### src/rtl/fir_coeff_sequencer.sv
// -----------------------------------------------------------------------------
// fir_coeff_sequencer
// Upstream control stage for the reconfigurable FIR filter. It divides the
// 12 MHz clock down to a 600 kHz sample strobe. It turns a valid/ready stream
// of 16-bit coefficients into the RAM write sequence (NUM_MODULES x NUM_TAPS).
// Between loads it drives the filter's run-mode controls.
//
// Ports:
//   iClk12M, iRsn         clock, asynchronous active-low reset
//   iLoadStart            pulse: begin a full coefficient load
//   iRunEn, iRunSel       run-mode enable and module select
//   iCoeffValid/Data      coefficient stream in; oCoeffReady handshake out
//   oEnSample600k         one-cycle sample strobe every SAMPLE_DIV cycles
//   oCoeffUpdateFlag      load in progress (LOAD and DONE)
//   oMemRdFlag, oEnMAC    run-mode controls
//   oCsnRam, oWrnRam      RAM chip select / write enable (active-low)
//   oModuleSel, oWtDtRam  RAM module select and write data
//   oLoadDone             pulse after the last word has been written
//   oLoadErr, iChkSum     checksum compare (only with COEFF_CHKSUM_EN)
//
// Build option: define COEFF_CHKSUM_EN to enable the load checksum.
// -----------------------------------------------------------------------------
module fir_coeff_sequencer #(
    parameter int unsigned SAMPLE_DIV  = 20,
    parameter int unsigned NUM_TAPS    = 10,
    parameter int unsigned NUM_MODULES = 4
) (
    input  logic        iClk12M,
    input  logic        iRsn,
    input  logic        iLoadStart,
    input  logic        iRunEn,
    input  logic [1:0]  iRunSel,
    input  logic        iCoeffValid,
    input  logic [15:0] iCoeffData,
    input  logic [15:0] iChkSum,
    output logic        oCoeffReady,
    output logic        oEnSample600k,
    output logic        oCoeffUpdateFlag,
    output logic        oMemRdFlag,
    output logic        oCsnRam,
    output logic        oWrnRam,
    output logic        oEnMAC,
    output logic [1:0]  oModuleSel,
    output logic [15:0] oWtDtRam,
    output logic        oLoadDone,
    output logic        oLoadErr
);

    localparam int unsigned CNT_W     = $clog2(SAMPLE_DIV);
    localparam int unsigned TAP_W     = $clog2(NUM_TAPS);
    localparam int unsigned IDX_W     = 6;
    localparam int unsigned NUM_WORDS = NUM_TAPS * NUM_MODULES;

    typedef enum logic [1:0] {ST_IDLE, ST_LOAD, ST_DONE, ST_RUN} state_e;

    state_e             state_q, state_d;
    logic [CNT_W-1:0]   cnt_q, cnt_d;
    logic [IDX_W-1:0]   idx_q, idx_d;
    logic [TAP_W-1:0]   tap_q, tap_d;
    logic [1:0]         mod_q, mod_d;
    logic               strobe_q, strobe_d;
    logic               ready_q, ready_d;
    logic               upd_q, upd_d;
    logic               memrd_q, memrd_d;
    logic               csn_q, csn_d;
    logic               wrn_q, wrn_d;
    logic               mac_q, mac_d;
    logic [1:0]         modsel_q, modsel_d;
    logic [15:0]        wdata_q, wdata_d;
    logic               done_q, done_d;
    logic               fire_c;
    logic               load_entry_c;
    logic               chk_bad_c;

    // A word transfers when upstream is valid and our registered ready is high.
    assign fire_c = iCoeffValid & ready_q;

    // Free-running sample divider; strobe registered off the terminal count.
    always_comb begin
        strobe_d = (cnt_q == CNT_W'(SAMPLE_DIV - 1));
        cnt_d    = strobe_d ? '0 : cnt_q + CNT_W'(1);
    end

    // Next-state and registered-output logic.
    always_comb begin
        state_d  = state_q;
        idx_d    = idx_q;
        tap_d    = tap_q;
        mod_d    = mod_q;
        ready_d  = 1'b0;
        upd_d    = 1'b0;
        memrd_d  = 1'b0;
        csn_d    = 1'b1;
        wrn_d    = 1'b1;
        mac_d    = 1'b0;
        modsel_d = modsel_q;
        wdata_d  = wdata_q;
        done_d   = 1'b0;

        case (state_q)
            ST_IDLE: begin
                if (iLoadStart)  state_d = ST_LOAD;
                else if (iRunEn) state_d = ST_RUN;
            end
            ST_LOAD: begin
                // iLoadStart is deliberately ignored here.
                if (fire_c) begin
                    csn_d    = 1'b0;
                    wrn_d    = 1'b0;
                    wdata_d  = iCoeffData;
                    modsel_d = mod_q;
                    idx_d    = idx_q + IDX_W'(1);
                    if (tap_q == TAP_W'(NUM_TAPS - 1)) begin
                        tap_d = '0;
                        mod_d = mod_q + 2'd1;
                    end else begin
                        tap_d = tap_q + TAP_W'(1);
                    end
                    if (idx_q == IDX_W'(NUM_WORDS - 1)) state_d = ST_DONE;
                end
            end
            ST_DONE: begin
                done_d  = 1'b1;
                idx_d   = '0;
                tap_d   = '0;
                mod_d   = '0;
                // A checksum mismatch keeps the filter out of run mode.
                state_d = (iRunEn && !chk_bad_c) ? ST_RUN : ST_IDLE;
            end
            ST_RUN: begin
                if (iLoadStart)   state_d = ST_LOAD;
                else if (!iRunEn) state_d = ST_IDLE;
            end
            default: state_d = ST_IDLE;
        endcase

        // Every load restarts at module 0, tap 0.
        if (load_entry_c) begin
            idx_d    = '0;
            tap_d    = '0;
            mod_d    = '0;
            modsel_d = '0;
        end

        case (state_d)
            ST_LOAD: begin
                upd_d   = 1'b1;
                ready_d = 1'b1;
            end
            ST_DONE: upd_d = 1'b1;
            ST_RUN: begin
                memrd_d  = 1'b1;
                mac_d    = 1'b1;
                csn_d    = 1'b0;
                wrn_d    = 1'b1;
                modsel_d = iRunSel;
            end
            default: ;
        endcase
    end

    assign load_entry_c = (state_d == ST_LOAD) && (state_q != ST_LOAD);

`ifdef COEFF_CHKSUM_EN
    logic [15:0] sum_q, sum_d;
    logic        err_q, err_d;

    // Modular sum of accepted words; error sticky until the next load.
    always_comb begin
        chk_bad_c = (state_q == ST_DONE) && (sum_q != iChkSum);
        sum_d     = sum_q;
        err_d     = err_q;
        if (load_entry_c) begin
            sum_d = '0;
            err_d = 1'b0;
        end else begin
            if (fire_c)    sum_d = sum_q + iCoeffData;
            if (chk_bad_c) err_d = 1'b1;
        end
    end

    always_ff @(posedge iClk12M or negedge iRsn) begin
        if (!iRsn) begin
            sum_q <= '0;
            err_q <= 1'b0;
        end else begin
            sum_q <= sum_d;
            err_q <= err_d;
        end
    end

    assign oLoadErr = err_q;
`else
    logic unused_chksum;

    assign unused_chksum = ^iChkSum;
    assign chk_bad_c     = 1'b0;
    assign oLoadErr      = 1'b0;
`endif

    // State and output registers.
    always_ff @(posedge iClk12M or negedge iRsn) begin
        if (!iRsn) begin
            state_q  <= ST_IDLE;
            cnt_q    <= '0;
            idx_q    <= '0;
            tap_q    <= '0;
            mod_q    <= '0;
            strobe_q <= 1'b0;
            ready_q  <= 1'b0;
            upd_q    <= 1'b0;
            memrd_q  <= 1'b0;
            csn_q    <= 1'b1;
            wrn_q    <= 1'b1;
            mac_q    <= 1'b0;
            modsel_q <= '0;
            wdata_q  <= '0;
            done_q   <= 1'b0;
        end else begin
            state_q  <= state_d;
            cnt_q    <= cnt_d;
            idx_q    <= idx_d;
            tap_q    <= tap_d;
            mod_q    <= mod_d;
            strobe_q <= strobe_d;
            ready_q  <= ready_d;
            upd_q    <= upd_d;
            memrd_q  <= memrd_d;
            csn_q    <= csn_d;
            wrn_q    <= wrn_d;
            mac_q    <= mac_d;
            modsel_q <= modsel_d;
            wdata_q  <= wdata_d;
            done_q   <= done_d;
        end
    end

    assign oEnSample600k    = strobe_q;
    assign oCoeffReady      = ready_q;
    assign oCoeffUpdateFlag = upd_q;
    assign oMemRdFlag       = memrd_q;
    assign oCsnRam          = csn_q;
    assign oWrnRam          = wrn_q;
    assign oEnMAC           = mac_q;
    assign oModuleSel       = modsel_q;
    assign oWtDtRam         = wdata_q;
    assign oLoadDone        = done_q;

endmodule

### config.mk
export PLATFORM = ihp-sg13g2
export DESIGN_NAME = fir_coeff_sequencer
export DESIGN_NICKNAME = d
export VERILOG_FILES = /design/src/rtl/fir_coeff_sequencer.sv
export SDC_FILE = /design/constraint.sdc
export NUM_CORES = 1
export LEC_CHECK = 0
export BUFFER_PORTS_ARGS = -buffer_cell sg13g2_buf_2
export CELL_PAD_IN_SITES_DETAIL_PLACEMENT = 1
export CELL_PAD_IN_SITES_GLOBAL_PLACEMENT = 1
export CORE_ASPECT_RATIO = 0.5
export CORE_MARGIN = 25
export CORE_UTILIZATION = 40
export DETAILED_ROUTE_END_ITERATION = 8
export GPL_TIMING_DRIVEN = 0
export HOLD_SLACK_MARGIN = 0.08
export PLACE_DENSITY = 0.83
export SYNTH_ARGS = -nofsm -noshare
export SYNTH_HDL_FRONTEND = slang
export SYNTH_SLANG_ARGS = --single-unit
### constraint.sdc
create_clock -name iClk12M -period 1 [get_ports iClk12M]
set_input_delay 0.2 -clock iClk12M [delete_from_list [all_inputs] [get_ports iClk12M]]
set_output_delay 0.2 -clock iClk12M [all_outputs]
set_load 0.01 [all_outputs]
==> metrics.md <==
| Metric | Value |
|---|---|
| Actual slew at the worst max-slew pin | between 0.2 and 0.25 ns |
| Final setup vio count | 9 |
| Routed Antenna Nets | 0 |
| Ys flop type | dfrbpq_1 |
| Initial Util | 0.411 |
| Diodes inserted | 0 |
| Routed WL | 7550 µm |
| Die area | 0.0210 mm² |
| Unrepaired setup endpoints after global routing | true |
| Post-synthesis cell area | 0.00346 mm² |
| Max Slew Vio Count | 0 |
| Register area | approximately 0.0022 mm² |
| Power after layout | 5.37 mW |
| Detailed Place HPWL | approximately 5400 µm |
| Clk_skew | ~0.0049 ns |
| Total gr overflow | 0 |
| CTS max path bufs | 2 |
| Metal2 Use GR | 0.139 |
| Power Density | 1200 mW/mm² |
| Reg2reg start | state_q[1]$_DFF_PN0_ |
| Synth-to-Final Area Change | 29.1% |
| Gr busiest metal | Metal2 |
| Die H | between 100 and 150 µm |
| P_sw | 1.22 mW |
| Synth area leaders | dfrbpq_1 (62%), mux2_1 (8.4%), xnor2_1 (2.9%) |
| Most common cell after layout, fill and taps aside | buf_2 |
| RR Endpoint | mod_q[1]$_DFFE_PN0P_ |
| WHS Endpoint | oModuleSel[0]$_DFFE_PN0P_ |
| Status | finished, violations left |
| Initial DRC count | 47 |
| Startpoint Class | flop |
| Max IR drop VDD | about 6.3 mV |
| Min cycle time layout | 1.05 ns |
| Crit path max fanout | 7 |
| FF+latch count, synth | between 40 and 50 |
| Routed via count | approximately 1400 |
| Final hold slack | 0.132 ns |
| Grt Metal3 use | 0.0552 |
| Final WS setup | -0.0485 ns |
| Metal2 wire length | 5070 µm |
| Post-route cell area | around 0.0045 mm² |
| Slack of the worst reg-to-reg path | -0.05 ns |
| Final Cycle Share | 1.05 |
| Clock power frac | 0.137 |
| Critical path class | flop to flop |
| Setup crit end kind | flop |
| Drt wl/cell | 29.7 µm |
| CTS tree | done |
| Share of cells above drive strength 1 | 0.343 |
| Comb pwr share | 0.255 |
| H-tree depth | 3 |
| Area of the multi-input gates | 0.00112 mm² |
| Max-fanout violation count | 0 |
| Worst-path clk slew | 0.05 ns |
| # IOs | 66 |
| Worst Reg2Reg Path Length in Cells | 7 |
| Area post-placement | roughly 0.004 mm² |
| First-pass detailed-route iteration total | 4 |
| Post-synth cell types | 29 |
| Yosys warnings | 1 |
| # Taps | 0 |
| Req. time, crit path | 1.11 ns |
| CTS sink count | 44 |
| CTS Buf Count | 9 |
| Hold Vio Cnt, Final | 0 |
| Leakage | about 260 nW |
| DP Cell Count | about 220 |
| Setup TNS | -0.171 ns |
| Avg Synthesized Cell Area | 21.1 µm² |
| Worst hold start | iRunSel[0] |
| Non-filler cells in the finished layout | 254 |
| Core footprint | 0.00842 mm² |
| # rows | 17 |
| Sequential power share | 0.608 |
| WL Metal4 | ~86 µm |
| Layout fillers | 528 |
| I/O Buffers | between 40 and 50 |
| Most frequent cells in the layout | buf_2 (55), dfrbpq_1 (41), buf_1 (21), inv_1 (16), mux2_1 (16) |
| First-pass GRT wire length | 10800 µm |
| Maximum clock rate | 954 MHz |
| Largest net degree at the start of global routing | 9 |
| Max-Cap Viols | 0 |
| Failing checks | setup timing |
| Sw frac | 0.227 |
| Clock root buffer | buf_4 |
| Data arrival, critical path | 1.16 ns |
| Clock Latency Late Sink | between 0.2 and 0.25 ns |
| Register area share after synthesis | 0.622 |
| Hold path depth | 3 |
| Grt Metal4 use | 0.00315 |
| Cells after Synth | 164 |
| Top-area cell type share of the netlist area | 0.622 |
| Post-Syn Nets | 203 |
| Number of global-route vias before repair | roughly 1400 |
| Final RePlAce weighted congestion | 0.520 |
| Nets@finish | 291 |
| Worst rel slew slack | 0.904 |
| Number of antenna violations at the first check in global routing | 0 |
| Die Wd | 182 µm |
| Int Power | 4.15 mW |
| Cell taking the most area after synthesis | dfrbpq_1 |
| Vias/cell | 5.54 |
| Metal3 wire length | about 2400 µm |
| Tot GR Track Use | 0.0466 |
| Worst Hold Class | input port to flop |
| # DRC | 0 |
[sequential cells by signal, indices dropped and copies added (netlist names)]
register          cells
cnt_q                 5
idx_q                 6
mod_q                 2
oCoeffReady           1
oCoeffUpdateFlag      1
oCsnRam               1
oEnMAC                1
oEnSample600k         1
oLoadDone             1
oModuleSel            2
oWrnRam               1
oWtDtRam             16
state_q               2
tap_q                 4
[power by group through the flow]
stage                     combinational (mW)  sequential, mW  clock [mW]
final                                   1.37            3.27       0.734
after global routing                    1.51            3.32       0.827
after CTS                               1.24            3.26       0.755
after detailed placement                1.13            3.28           0
after global placement                  1.06            3.26           0
after floorplan                        0.667            3.27           0
[synth_stat cells (4+ instances only)]
library cell and number:
xnor2_1 7, nor2b_1 4, nand3_1 5, or2_1 4
mux2_1 16, inv_1 12, a21oi_1 6, dfrbpq_1 44
o21ai_1 11, nor2_1 12, nand2_1 11
[layer usage]
layer,up-vias,share of wire
Metal4,0,0.011
Metal2,644,0.67
Metal1,752,-
Metal3,12,0.32
Metal5,-,0
[critical path, cell delays in order, from the launching register on]
cell and delay, ns:
dfrbpq_2 0.20, nand2b_2 0.12, or2_1 0.13, buf_8 0.10
buf_16 0.08, buf_16 0.08, nor4_2 0.12, a21o_1 0.11
[cell type report]
cell class              instances  share of cell area
plain buffers                   6              0.0239
clock buffers                   9              0.0292
clock inverters                 4             0.00487
inverters                      13              0.0187
multi-input cells              98               0.252
flip-flops and latches         44               0.483
tie cells                       1             0.00162
repair buffers                 79               0.187
[logic make-up after synthesis]
family | count (synthesis) | synth area share
compound gates | 22 | 0.0628
xor+xnor | 10 | 0.0419
buf+inv | 21 | 0.0613
flops | 44 | 0.622
mux | 16 | 0.0838
other cells | 1 | 0.00210
simple gates | 50 | 0.126
[worst max path at each step]
stage	to	slack, ns	from
2_1_floorplan	tap_q[2]$_DFFE_PN0P_	0.03	state_q[1]$_DFF_PN0_
3_3_place_gp	mod_q[0]$_DFFE_PN0P_	-0.05	iLoadStart
3_5_place_dp	tap_q[1]$_DFFE_PN0P_	-0.32	state_q[1]$_DFF_PN0_
4_1_cts	mod_q[1]$_DFFE_PN0P_	-0.03	state_q[1]$_DFF_PN0_
5_1_grt	tap_q[2]$_DFFE_PN0P_	-0.1	state_q[1]$_DFF_PN0_
6_report	mod_q[1]$_DFFE_PN0P_	-0.05	state_q[1]$_DFF_PN0_
[repair_timing]
action                                  4_1_cts  5_1_grt
hold buffers                                  0        0
resized for setup                            22       16
pin swaps                                     3        9
setup buffers                                11        9
endpoints found under the setup margin       26       26
[through the flow]
stage / util / setup slack, ns
after floorplan: - / 0.0339
after global placement: 0.463 / -0.0465
after detailed placement: 0.473 / -0.325
after CTS: 0.511 / -0.0270
after global routing: 0.531 / -0.0968
final: 0.531 / -0.0485
(Power assumes the default switching activity.)
